## config.mk

```make
export PLATFORM = ihp-sg13g2
export DESIGN_NAME = msrh_brtag_alloc_flat
export DESIGN_NICKNAME = d
export VERILOG_FILES = /design/src/rtl/msrh_conf_pkg.sv /design/src/rtl/msrh_pkg.sv /design/src/rtl/msrh_brtag_alloc_if.sv /design/src/rtl/msrh_brtag_pick.sv /design/src/rtl/msrh_brtag_alloc.sv /design/src/flat_wrapper.sv
export SDC_FILE = /design/constraint.sdc
export NUM_CORES = 1
export LEC_CHECK = 0
export ABC_AREA = 1
export ABC_CLOCK_PERIOD_IN_PS = 1580
export BUFFER_PORTS_ARGS = -buffer_cell sg13g2_buf_2
export CAP_MARGIN = 20
export CORE_MARGIN = 22
export CORE_UTILIZATION = 55
export DETAILED_ROUTE_END_ITERATION = 12
export GPL_ROUTABILITY_DRIVEN = 0
export PLACE_DENSITY = 0.83
export SETUP_SLACK_MARGIN = 0.1
export SYNTH_ARGS = -nofsm -noshare
export SYNTH_HDL_FRONTEND = slang
export SYNTH_HIERARCHICAL = 1
export SYNTH_SLANG_ARGS = --single-unit
```

## constraint.sdc

```tcl
create_clock -name i_clk -period 1.58 [get_ports i_clk]
set_input_delay 0.079 -clock i_clk [delete_from_list [all_inputs] [get_ports i_clk]]
set_output_delay 0.079 -clock i_clk [all_outputs]
set_load 0.03 [all_outputs]
```

## src/rtl/msrh_conf_pkg.sv

```systemverilog
// Core-wide configuration constants shared by every msrh block.
package msrh_conf_pkg;
  localparam int BR_TAG_NUM    = 8;
  localparam int DISP_BR_WIDTH = 2;
endpackage

```

## src/rtl/msrh_pkg.sv

```systemverilog
// Common msrh types; brmask_t is the branch mask seen by the schedulers and the BRU pipe.
package msrh_pkg;
  localparam int BRTAG_NUM         = msrh_conf_pkg::BR_TAG_NUM;
  localparam int BRTAG_ALLOC_WIDTH = msrh_conf_pkg::DISP_BR_WIDTH;

  typedef logic [BRTAG_NUM-1:0] brmask_t;
endpackage

```

## src/rtl/msrh_brtag_alloc_if.sv

```systemverilog
// Dispatch / branch-resolve / flush bundle of the branch tag allocator.
interface msrh_brtag_alloc_if #(
  parameter int TAG_NUM     = 8,
  parameter int ALLOC_WIDTH = 2
);
  localparam int CNT_W = $clog2(TAG_NUM + 1);

  logic                                  i_alloc_valid;
  logic [ALLOC_WIDTH-1:0]                i_alloc_req;
  logic                                  o_alloc_ready;
  logic [ALLOC_WIDTH-1:0][TAG_NUM-1:0]   o_alloc_tag_oh;
  logic                                  i_resolve_valid;
  logic [TAG_NUM-1:0]                    i_resolve_tag_oh;
  logic                                  i_resolve_mispred;
  logic                                  i_flush;
  logic [TAG_NUM-1:0]                    o_active_mask;
  logic [TAG_NUM-1:0]                    o_kill_mask;
  logic [CNT_W-1:0]                      o_free_count;

  modport master (
    output i_alloc_valid, i_alloc_req, i_resolve_valid, i_resolve_tag_oh,
           i_resolve_mispred, i_flush,
    input  o_alloc_ready, o_alloc_tag_oh, o_active_mask, o_kill_mask, o_free_count
  );

  modport slave (
    input  i_alloc_valid, i_alloc_req, i_resolve_valid, i_resolve_tag_oh,
           i_resolve_mispred, i_flush,
    output o_alloc_ready, o_alloc_tag_oh, o_active_mask, o_kill_mask, o_free_count
  );
endinterface

```

## src/rtl/msrh_brtag_pick.sv

```systemverilog
// Find-first-N-free picker: each requesting slot, oldest first, takes the lowest
// free tag not already taken by an older slot.
module msrh_brtag_pick #(
  parameter int TAG_NUM     = 8,
  parameter int ALLOC_WIDTH = 2
) (
  input  logic [TAG_NUM-1:0]                  free_vec,
  input  logic [ALLOC_WIDTH-1:0]              req,
  output logic [ALLOC_WIDTH-1:0][TAG_NUM-1:0] pick_oh
);
  logic [TAG_NUM-1:0] avail [ALLOC_WIDTH];

  assign avail[0] = free_vec;

  generate
    for (genvar gi = 0; gi < ALLOC_WIDTH; gi++) begin : g_slot
      // a & (~a + 1) isolates the lowest set bit
      assign pick_oh[gi] = req[gi] ? (avail[gi] & (~avail[gi] + TAG_NUM'(1))) : '0;
      if (gi < ALLOC_WIDTH - 1) begin : g_chain
        assign avail[gi+1] = avail[gi] & ~pick_oh[gi];
      end
    end
  endgenerate
endmodule

```

## src/rtl/msrh_brtag_alloc.sv

```systemverilog
// Branch tag allocator: grants one-hot tags to dispatched branches, tracks
// which older branches each tag depends on, and produces kill masks on mispredict.
module msrh_brtag_alloc
  import msrh_pkg::*;
#(
  parameter int TAG_NUM     = BRTAG_NUM,
  parameter int ALLOC_WIDTH = BRTAG_ALLOC_WIDTH
) (
  input  logic              i_clk,
  input  logic              i_reset_n,
  msrh_brtag_alloc_if.slave br_if
);
  localparam int CNT_W = $clog2(TAG_NUM + 1);

  logic [TAG_NUM-1:0]                 active_reg, active_next;
  logic [TAG_NUM-1:0]                 dep_reg  [TAG_NUM];
  logic [TAG_NUM-1:0]                 dep_next [TAG_NUM];
  logic [TAG_NUM-1:0]                 younger, freed, grant_acc;
  logic [ALLOC_WIDTH-1:0][TAG_NUM-1:0] pick_oh;
  logic [CNT_W-1:0]                   act_cnt, req_cnt, free_cnt;
  logic                               resolve_hit, mispred_now, ready, fire;

  msrh_brtag_pick #(.TAG_NUM(TAG_NUM), .ALLOC_WIDTH(ALLOC_WIDTH)) u_pick (
    .free_vec (~active_reg),
    .req      (br_if.i_alloc_req),
    .pick_oh  (pick_oh)
  );

  generate
    for (genvar gi = 0; gi < TAG_NUM; gi++) begin : g_tag
      assign younger[gi] = active_reg[gi] & |(dep_reg[gi] & br_if.i_resolve_tag_oh);

      always_ff @(posedge i_clk or negedge i_reset_n) begin
        if (!i_reset_n) dep_reg[gi] <= '0;
        else            dep_reg[gi] <= dep_next[gi];
      end
    end
  endgenerate

  always_ff @(posedge i_clk or negedge i_reset_n) begin
    if (!i_reset_n) active_reg <= '0;
    else            active_reg <= active_next;
  end

  always_comb begin
    act_cnt = '0;
    for (int i = 0; i < TAG_NUM; i++) act_cnt += CNT_W'(active_reg[i]);
    req_cnt = '0;
    for (int i = 0; i < ALLOC_WIDTH; i++) req_cnt += CNT_W'(br_if.i_alloc_req[i]);
  end

  assign free_cnt    = CNT_W'(TAG_NUM) - act_cnt;
  // Resolves against tags that are not in flight are stale and ignored
  assign resolve_hit = br_if.i_resolve_valid && |(br_if.i_resolve_tag_oh & active_reg);
  assign mispred_now = resolve_hit && br_if.i_resolve_mispred;
  assign ready       = !i_reset_n ||
                       ((free_cnt >= req_cnt) && !br_if.i_flush && !mispred_now);
  assign fire        = br_if.i_alloc_valid && ready;

  always_comb begin
    freed = '0;
    if (br_if.i_flush)
      freed = '1;
    else if (resolve_hit)
      freed = (br_if.i_resolve_tag_oh & active_reg) | (mispred_now ? younger : '0);
  end

  // Rows of freed tags clear; columns of freed tags drop out of surviving rows.
  // A new tag depends on survivors plus tags given to older slots this cycle.
  always_comb begin
    grant_acc = '0;
    for (int t = 0; t < TAG_NUM; t++)
      dep_next[t] = freed[t] ? '0 : (dep_reg[t] & ~freed);
    if (fire) begin
      for (int k = 0; k < ALLOC_WIDTH; k++) begin
        for (int t = 0; t < TAG_NUM; t++)
          if (pick_oh[k][t]) dep_next[t] = (active_reg & ~freed) | grant_acc;
        grant_acc |= pick_oh[k];
      end
    end
    active_next = (active_reg & ~freed) | grant_acc;
  end

  assign br_if.o_alloc_ready  = ready;
  assign br_if.o_alloc_tag_oh = fire ? pick_oh : '0;
  assign br_if.o_active_mask  = active_reg;
  assign br_if.o_kill_mask    = br_if.i_flush ? active_reg : (mispred_now ? younger : '0);
  assign br_if.o_free_count   = free_cnt;
endmodule
```

## src/flat_wrapper.sv

```systemverilog
// flat-port wrapper written by rule: the top's interface ports become plain ports
module msrh_brtag_alloc_flat import msrh_pkg::*;
#(
  parameter int TAG_NUM     = BRTAG_NUM,
  parameter int ALLOC_WIDTH = BRTAG_ALLOC_WIDTH
)
  (i_clk, i_reset_n, br_if_i_alloc_valid, br_if_i_alloc_req, br_if_i_resolve_valid, br_if_i_resolve_tag_oh, br_if_i_resolve_mispred, br_if_i_flush, br_if_o_alloc_ready, br_if_o_alloc_tag_oh, br_if_o_active_mask, br_if_o_kill_mask, br_if_o_free_count);
  msrh_brtag_alloc_if #(.TAG_NUM(TAG_NUM), .ALLOC_WIDTH(ALLOC_WIDTH)) br_if_i ();
  input  logic i_clk;
  input  logic i_reset_n;
  input wire logic [$bits(br_if_i.i_alloc_valid)-1:0] br_if_i_alloc_valid;
  input wire logic [$bits(br_if_i.i_alloc_req)-1:0] br_if_i_alloc_req;
  input wire logic [$bits(br_if_i.i_resolve_valid)-1:0] br_if_i_resolve_valid;
  input wire logic [$bits(br_if_i.i_resolve_tag_oh)-1:0] br_if_i_resolve_tag_oh;
  input wire logic [$bits(br_if_i.i_resolve_mispred)-1:0] br_if_i_resolve_mispred;
  input wire logic [$bits(br_if_i.i_flush)-1:0] br_if_i_flush;
  output wire logic [$bits(br_if_i.o_alloc_ready)-1:0] br_if_o_alloc_ready;
  output wire logic [$bits(br_if_i.o_alloc_tag_oh)-1:0] br_if_o_alloc_tag_oh;
  output wire logic [$bits(br_if_i.o_active_mask)-1:0] br_if_o_active_mask;
  output wire logic [$bits(br_if_i.o_kill_mask)-1:0] br_if_o_kill_mask;
  output wire logic [$bits(br_if_i.o_free_count)-1:0] br_if_o_free_count;
  assign br_if_i.i_alloc_valid = br_if_i_alloc_valid;
  assign br_if_i.i_alloc_req = br_if_i_alloc_req;
  assign br_if_i.i_resolve_valid = br_if_i_resolve_valid;
  assign br_if_i.i_resolve_tag_oh = br_if_i_resolve_tag_oh;
  assign br_if_i.i_resolve_mispred = br_if_i_resolve_mispred;
  assign br_if_i.i_flush = br_if_i_flush;
  assign br_if_o_alloc_ready = br_if_i.o_alloc_ready;
  assign br_if_o_alloc_tag_oh = br_if_i.o_alloc_tag_oh;
  assign br_if_o_active_mask = br_if_i.o_active_mask;
  assign br_if_o_kill_mask = br_if_i.o_kill_mask;
  assign br_if_o_free_count = br_if_i.o_free_count;
  msrh_brtag_alloc #(.TAG_NUM(TAG_NUM), .ALLOC_WIDTH(ALLOC_WIDTH)) u_core (.i_clk(i_clk), .i_reset_n(i_reset_n), .br_if(br_if_i));
endmodule
```

# Yosys cells after proc, flatten, opt, wreduce, memory -nomap -nowiden
# Cells that the tools add are included.
# W data, S select, Z words.
[op_classes] mux=33 bitwise_logic=38 shifts=0 reduce_logical=18 addsub=11 n_eq_ne=0 div=0 n_lt_le_gt_ge=1 n_mul=0
[op_table] op="$mux W8" count=31
[op_table] op="$and A8 B8 Y8" count=21
[op_table] op="$reduce_or A8 Y1" count=9
[op_table] op="$mux W64" count=1
[op_table] op="$not A8 Y8" count=5
[op_table] op="$or A8 B8 Y8" count=4
[op_table] op="$add A4 B1 Y4" count=6
[op_table] op="$add A8 B1 Y8 const B" count=2
[op_table] op="$mux W16" count=1
[op_table] op="$and A1 B1 Y1" count=8
[op_table] op="$logic_and A1 B1 Y1" count=5
[op_table] op="$add A1 B1 Y2" count=2
[op_table] op="$ge A4 B4 Y1" count=1
[op_table] op="$sub A4 B4 Y4 const A" count=1
[op_table] op="$logic_not A1 Y1" count=3
[op_table] op="$logic_or A1 B1 Y1" count=1
[word_totals] word_cells=110 romBits=0 memories=0 mem_bits_rw=0 regBits=72 inputBits=16 latchBits=0 out_inout_bits=37

# Longest topological paths before layout
# Gate-level depths: netlist (run 1).
[depth] ltp_word=15 depth_mapped=20 ltp_nobuf=19

# By module
# The synthesis (run 1) kept the hierarchy.
[by_module_without_submodules] module="msrh_brtag_alloc" cells_each=705 n_inst=1 area_per_inst_um2=8993.2 seq_area_each_um2=3527.2
[by_module_without_submodules] module="msrh_brtag_pick" cells_each=56 n_inst=1 area_per_inst_um2=450.0 seq_area_each_um2=0.0

# Worst setup path before layout (run 1)
# Ideal clock, no wire load.
[synth_path] path_kind="register -> register" startpoint="reg u_core.active_reg[1] (netlist: u_core/br_if.o_active_mask[1])" endpoint="reg u_core/dep_reg[63] in the netlist's numbering" synth_period_minus_slack_ps=1905 path_slack_ps=-325 required_ps=1460 path_buffers=2 t_arrival_ps=1785 stages_incl_launch_ff=20 setup_time_ps=120 path_cell_list="dfrbpq_1 > buf_4 > inv_1 > nand2_2 > nand3_1 > nand2_1 > nand2_2 > nand2_2 > nand3_1 > nand2_2 > nor2_2 > nand2_1 > nand2_2 > nand2_2 > nand2_2 > buf_8 > nor2_1 > nor2_2 > nand2b_1 > nand2_1"
[synth_rtl] item="from (decl)" line="msrh_brtag_alloc.sv:15" rtl="logic [TAG_NUM-1:0] active_reg, active_next;"
[synth_rtl] item="from (signal assigned)" line="msrh_brtag_alloc.sv:42" rtl="else active_reg <= active_next;"
[synth_rtl] item="to (signal, indexed assignment)" line="msrh_brtag_alloc.sv:35" rtl="else dep_reg[gi] <= dep_next[gi];"
[synth_rtl] item="to (decl)" line="msrh_brtag_alloc.sv:16" rtl="logic [TAG_NUM-1:0] dep_reg [TAG_NUM];"

# Final worst setup path (run 1)
[layout_path] startpoint="reg u_core.active_reg[2] (netlist: u_core/br_if.o_active_mask[2])" endpoint="out br_if_o_alloc_tag_oh[13]"
[layout_via] elab_chain_len=13 word_cells_on_any_way=29 cone_classes="add/sub: 9; order compare: 1; mux: 3; bitwise: 8; reduce/logical: 8"
[layout_lines] item="$add A4 B1 Y4 (6 in a row)" line="msrh_brtag_alloc.sv:47" rtl="for (int i = 0; i < TAG_NUM; i++) act_cnt += CNT_W'(active_reg[i]);"
[layout_lines] item="$sub A4 B4 Y4" line="msrh_brtag_alloc.sv:52" rtl="assign free_cnt = CNT_W'(TAG_NUM) - act_cnt;"
[layout_lines] item="$ge A4 B4 Y1" line="msrh_brtag_alloc.sv:57" rtl="((free_cnt >= req_cnt) && !br_if.i_flush && !mispred_now);"
[layout_lines] item="$logic_and A1 B1 Y1 (2 in a row)" line="msrh_brtag_alloc.sv:57"
[layout_lines] item="$logic_or A1 B1 Y1" line="msrh_brtag_alloc.sv:56" rtl="assign ready = !i_reset_n ||"
[layout_lines] item="$logic_and A1 B1 Y1" line="msrh_brtag_alloc.sv:58" rtl="assign fire = br_if.i_alloc_valid && ready;"
[layout_lines] item="$mux W16 (*)" line="msrh_brtag_alloc.sv:85" rtl="assign br_if.o_alloc_tag_oh = fire ? pick_oh : '0;"
[layout_lines] item="to (decl)" line="flat_wrapper.sv:18" rtl="output wire logic [$bits(br_if_i.o_alloc_tag_oh)-1:0] br_if_o_alloc_tag_oh;"
# Mark *: on every way between the ends. The rest lies on a longest branch, timed or not.

==> results of run 1 <==
## routing by layer
metal,share of wire,GRT usage
Metal5,0.038,0.00356
Metal4,0.25,0.0508
Metal3,0.35,0.216
Metal2,0.36,0.382
## path summary, 6_finish.rpt
kind                                               start                       end  slack [ns]  cells past startpoint
min in group i_clk                  br_if_i_alloc_req[0]         u_core/dep_reg[0]        0.18                      5
max in group asynchronous                      i_reset_n        u_core/dep_reg[17]        0.86                      3
min reg2reg                           u_core/dep_reg[11]        u_core/dep_reg[11]        0.31                      2
max                        u_core/br_if.o_active_mask[2]  br_if_o_alloc_tag_oh[13]       -0.58                     16
max reg2reg                u_core/br_if.o_active_mask[2]        u_core/dep_reg[18]       -0.58                     20
min                                            i_reset_n        u_core/dep_reg[45]        0.17                      2
## power by group through the flow
stage	Combinational [mW]	Sequential (mW)	Clock (mW)
final	1.14	2.58	1.47
after floorplan	0.416	2.61	0
after global routing	1.18	2.59	1.52
after detailed placement	0.741	2.61	0
after global placement	0.718	2.61	0
after CTS	0.892	2.58	1.39
## cell type report
cell class,count,area (sq um),share of cell area
clock buffers,24,443,0.0314
inverters,88,564,0.0400
clock inverters,8,43.5,0.00309
repair buffers,340,4030,0.286
flip-flops and latches,72,3540,0.251
multi-input cells,567,5480,0.389
## what timing repair did
item                       in CTS  in global routing
gates cloned                    0                  0
setup buffers                  57                 31
setup endpoints to repair     100                101
gates resized for setup       173                110
pin swaps                      40                 38
hold buffers                    0                  1
hold endpoints to repair        0                  3
## placed cells by master, fill, tap and decap left out, types with 13 or more instances in the layout
cell,count
nand2_2,102
a21oi_2,13
buf_4,20
buf_1,187
nor3_1,20
buf_2,72
inv_1,67
dfrbpq_1,65
o21ai_1,63
a22oi_1,21
a221oi_1,16
nand3_1,51
nor2_1,62
buf_8,76
a21oi_1,13
nor2_2,52
inv_2,22
nand2_1,98
## synth_stat cells (all sizes together)
library cell  instances  share of area
and2                  5         0.0050
nand2               200           0.16
xor2                  6         0.0092
or2                   2         0.0019
o21ai                63          0.061
nor2b                14          0.014
a221oi               16          0.025
and3                  1         0.0013
buf                  34          0.047
nor3                 26          0.025
nor2                114          0.095
inv                  88          0.054
nand4                 6         0.0069
nand2b                9         0.0086
xnor2                 4         0.0061
a21oi                26          0.027
nand3                51          0.049
a21o                  3         0.0040
a22oi                21          0.024
dfrbpq               72           0.37
## kinds of logic after synthesis
group | Yosys count
DFF | 72
buffers and inverters | 122
and+or+nand+nor | 428
xor gates and xnor gates | 10
AOI/OAI and AO/OA | 129
## worst max-delay path, stage by stage (launching register included)
cell	delay (ns)
dfrbpq_2	0.22
xnor2_1	0.17
buf_1	0.12
nand2_2	0.04
nand2_2	0.05
nand2_2	0.05
nand3_1	0.16
o21ai_1	0.14
nor2_2	0.09
nand2_2	0.05
nand2_2	0.09
nand2_2	0.07
nand2_2	0.08
buf_8	0.12
buf_16	0.09
nor2_2	0.09
buf_8	0.10
==> results.json, run 1 <==
{
  "p_clk_frac": 0.283,
  "fmax_mhz": 463,
  "cts_tree": "built",
  "synth.distinct_cells": 31,
  "port_buffers": 52,
  "ys_warn_count": 5,
  "drt_iter0_markers": 1453,
  "synth_compound_area_frac": 0.141,
  "p_seq_frac": 0.497,
  "p_per_area_mw_per_mm2": 369,
  "wl_metal4_microns": 10900,
  "ir_drop_v": 0.0119,
  "dp.cells": 978,
  "synth-xor-area-share": 0.0154,
  "worst_slack_ns": -0.578,
  "maxCapViolations": 0,
  "synthSimpleGateAreaFrac": 0.369,
  "synth_comb_area_leader": "simple AND/OR/NAND/NOR gates",
  "die_x_microns": 175,
  "post_drt_wl_per_cell_microns": 38.8,
  "via_count": 8455,
  "syn_area_sq_mm": 0.00944,
  "hpwl_microns": 24100,
  "drc": 0,
  "clock_path_buffers": 2,
  "fin_crit_sh": 1.37,
  "drt-pass1-iter-count": 5,
  "hold_violations": 0,
  "fp.dieArea_sq_mm": 0.0306,
  "dr_wl_metal3_microns": 14700,
  "whs_ns": 0.167,
  "violations": "max-fanout violations, negative setup slack",
  "cp_max_fo": 8,
  "power.total_mw": 5.20,
  "syn_inst": 761,
  "avgSynthCellArea_sq_um": 12.4,
  "cts_root_buffer": "buf_4",
  "finalSetupTns_ns": -45.30,
  "htree_levels": 4,
  "leakagePower_nw": 334,
  "utilization": 0.840,
  "max_slew.worst_pin.slew_ns": 0.386,
  "dpl_cell_area_sq_mm": 0.0113,
  "ys_seq_elements": 72,
  "slew_viol_final": 0,
  "finalSetupViolations": 100,
  "largest_reg_flops": 64,
  "internal_power_mw": 3.85,
  "yosysSeqAreaShare": 0.374,
  "start_util": 0.563,
  "io_pins": 53,
  "antenna_found_initial": 0,
  "end_kind": "primary output",
  "area_delta_synth_final_pct": 49.3,
  "outcome": "finished, violations left",
  "critPathLaunchType": "flip-flop",
  "post-place-ws_ns": -0.143,
  "cts_sinks": 72,
  "sw_frac_of_total": 0.259,
  "antenna_left": 0,
  "fin_area_sq_mm": 0.0141,
  "wl_metal2_microns": 15400,
  "pwr-share-comb": 0.220,
  "rows": 34,
  "skew_ns": 0.0106,
  "min_period_ns": 2.16,
  "grt-ovfl-total": 0,
  "cts_buffers": 17,
  "p_switching_mw": 1.35,
  "grt_max_degree": 17,
  "drv_fanout": 1,
  "die_h_microns": 175,
  "path_class": "flip-flop to primary output",
  "grt_pass1_wl_microns": 52900,
  "via_per_inst": 7.69,
  "clock_latency_ns": 0.35,
  "worstPathRequired_ns": 1.50,
  "nFillCells": 498,
  "n_tap_cell": 0,
  "syn-num-nets": 777,
  "maxSlewHeadroom": 0.846,
  "first_global_vias": 6951,
  "fin_cells": 1099,
  "grt_util_all_layers": 0.157,
  "fin_nets": 1102,
  "routed_wl_microns": 42700,
  "antenna_cells": 0,
  "drive_gt1_frac": 0.358,
  "cp.arrival_ns": 2.08,
  "clk_pin_slew_worst_paths_ns": 0.04,
  "synth_mux_area_frac": 0,
  "rsz0062_at_grt": "true",
  "core_sq_mm": 0.0168,
  "hp-class": "input port to async pin"
}
Note: power is estimated with default switching activity, not from simulation.
==> inputs of run 2 (changes only) <==
Settings changed: PLACE_DENSITY 0.83 to 0.88.
==> run 2 against run 1 <==
Effect of this change:
- the run still ends with max-fanout violations, negative setup slack unresolved
- die area unchanged
- sequential cell count unchanged
- sequential power about the same
- final cell count down 2.8%
- clock power down 3%
- routed wire length down 9.5%
- worst setup slack better by 0.11 ns
- maximum frequency up 5.5%
- hold slack worse by 0.11 ns
==> results.json, run 2 (synthesized netlist as in run 1, its figures left out) <==
{
  "outcome": "finished, violations left",
  "hold_violations": 0,
  "maxSlewHeadroom": 0.877,
  "rows": 34,
  "drt-pass1-iter-count": 9,
  "hpwl_microns": 23000,
  "start_util": 0.563,
  "wl_metal4_microns": 9750,
  "p_per_area_mw_per_mm2": 382,
  "routed_wl_microns": 38600,
  "first_global_vias": 6739,
  "skew_ns": 0.00896,
  "cts_tree": "built",
  "core_sq_mm": 0.0168,
  "drive_gt1_frac": 0.284,
  "min_period_ns": 2.05,
  "whs_ns": 0.0569,
  "slew_viol_final": 0,
  "dr_wl_metal3_microns": 14200,
  "fin_crit_sh": 1.29,
  "wl_metal2_microns": 13900,
  "cp_max_fo": 6,
  "violations": "max-fanout violations, negative setup slack",
  "grt_pass1_wl_microns": 50300,
  "end_kind": "flip-flop",
  "antenna_cells": 0,
  "path_class": "flip-flop to flip-flop",
  "io_pins": 53,
  "cts_buffers": 17,
  "clk_pin_slew_worst_paths_ns": 0.04,
  "fp.dieArea_sq_mm": 0.0306,
  "cp.arrival_ns": 2.27,
  "via_per_inst": 7.45,
  "worst_slack_ns": -0.465,
  "post_drt_wl_per_cell_microns": 36.2,
  "layout_common_cells": "buf_1 (183), nand2_1 (141), inv_1 (77)",
  "grt_util_all_layers": 0.150,
  "cts_sinks": 72,
  "fin_nets": 1071,
  "n_tap_cell": 0,
  "drc": 0,
  "area_delta_synth_final_pct": 39.2,
  "die_x_microns": 175,
  "fmax_mhz": 489,
  "rsz0062_at_grt": "true",
  "grt_max_degree": 17,
  "drv_fanout": 1,
  "clock_path_buffers": 2,
  "antenna_left": 0,
  "ff2ff_setup_slack_ns": -0.47,
  "leakagePower_nw": 369,
  "maxCapViolations": 0,
  "critPathLaunchType": "flip-flop",
  "htree_levels": 4,
  "drt_iter0_markers": 1226,
  "ir_drop_v": 0.00570,
  "layout_commonest_cell": "buf_1",
  "clock_latency_ns": 0.35,
  "die_h_microns": 175,
  "via_count": 7953,
  "port_buffers": 52,
  "max_slew.worst_pin.slew_ns": 0.309,
  "grt-ovfl-total": 0,
  "worstPathRequired_ns": 1.81,
  "utilization": 0.783,
  "finalSetupViolations": 97,
  "antenna_found_initial": 0,
  "hp-class": "input port to async pin",
  "cts_root_buffer": "buf_4",
  "largest_reg_flops": 64
}
## run 2: cell count changes in the layout (fill, tap and decap cells not counted), sizes merged
cell / before / now
dlygate4sd3: 1 / 0
buf: 363 / 333
## run 2: where the power goes
| part | internal, mW | total [mW] | switching, mW |
|---|---|---|---|
| Clock | 0.830 | 1.43 | 0.599 |
| Sequential | 2.55 | 2.59 | 0.0385 |
| Combinational | 0.399 | 1.01 | 0.609 |
| Total | 3.78 | 5.03 | 1.25 |
## run 2: final timing paths
path,depth (start not counted),to,startpoint
min in group i_clk,5,u_core/br_if.o_active_mask[1],br_if_i_resolve_valid
hold / removal,1,u_core/dep_reg[61],i_reset_n
hold reg to reg,2,u_core/dep_reg[21],u_core/dep_reg[21]
setup / recovery,23,u_core/dep_reg[38],u_core/br_if.o_active_mask[1]
setup reg to reg,23,u_core/dep_reg[38],u_core/br_if.o_active_mask[1]
max in group asynchronous,3,u_core/dep_reg[31],i_reset_n
## run 2: critical path, cell delays in order (launching register included)
cell	delay [ns]
dfrbpq_2	0.24
buf_1	0.10
nand2_2	0.06
nand3_1	0.06
nand2_1	0.07
nand2_2	0.06
nand2_1	0.08
nand2_1	0.05
nand2_1	0.08
nor2b_2	0.07
nor2_2	0.04
nand2_2	0.04
nand2_2	0.06
buf_1	0.09
a21oi_2	0.08
buf_2	0.10
buf_8	0.09
nand2_2	0.06
buf_1	0.10
buf_1	0.09
buf_1	0.08
nor2_1	0.10
nor2_1	0.06
nand2_1	0.04
## run 2: what timing repair did
action | CTS | global route
gates cloned | 0 | 0
setup buffers | 37 | 27
pin swaps | 23 | 21
endpoints found under the setup margin | 99 | 101
hold buffers | 0 | 0
resized for setup | 123 | 40
## run 2: through the flow
step | setup WS, ns | setup TNS, ns | std cells | total power [mW] | instance area [sq um]
floorplan | -0.0680 | -1.24 | 761 | 3.02 | 9540
global placement | -0.0323 | -0.103 | 972 | 3.34 | 11300
detailed placement | -0.105 | -2.65 | 972 | 3.35 | 11300
CTS | -0.307 | -14.35 | 1041 | 4.84 | 12800
global route | -0.547 | -40.42 | 1068 | 5.13 | 13100
finish | -0.465 | -31.67 | 1068 | 5.03 | 13100
## run 2: area by class of cell
cell class                 instances  area, sq um
clock buffer                      24          443
sequential                        72         3540
multi-input combinational        567         5260
timing repair buffer             309         3310
inverter                          88          546
fill                             564         3630
clock inverter                     8         43.5
## run 2: metal layers
metal   track usage  share of wire  up-vias
Metal1            -              -     3136
Metal3        0.209           0.37     1228
Metal2        0.364           0.36     3445
Metal5            0          0.022        -
Metal4       0.0505           0.25      144
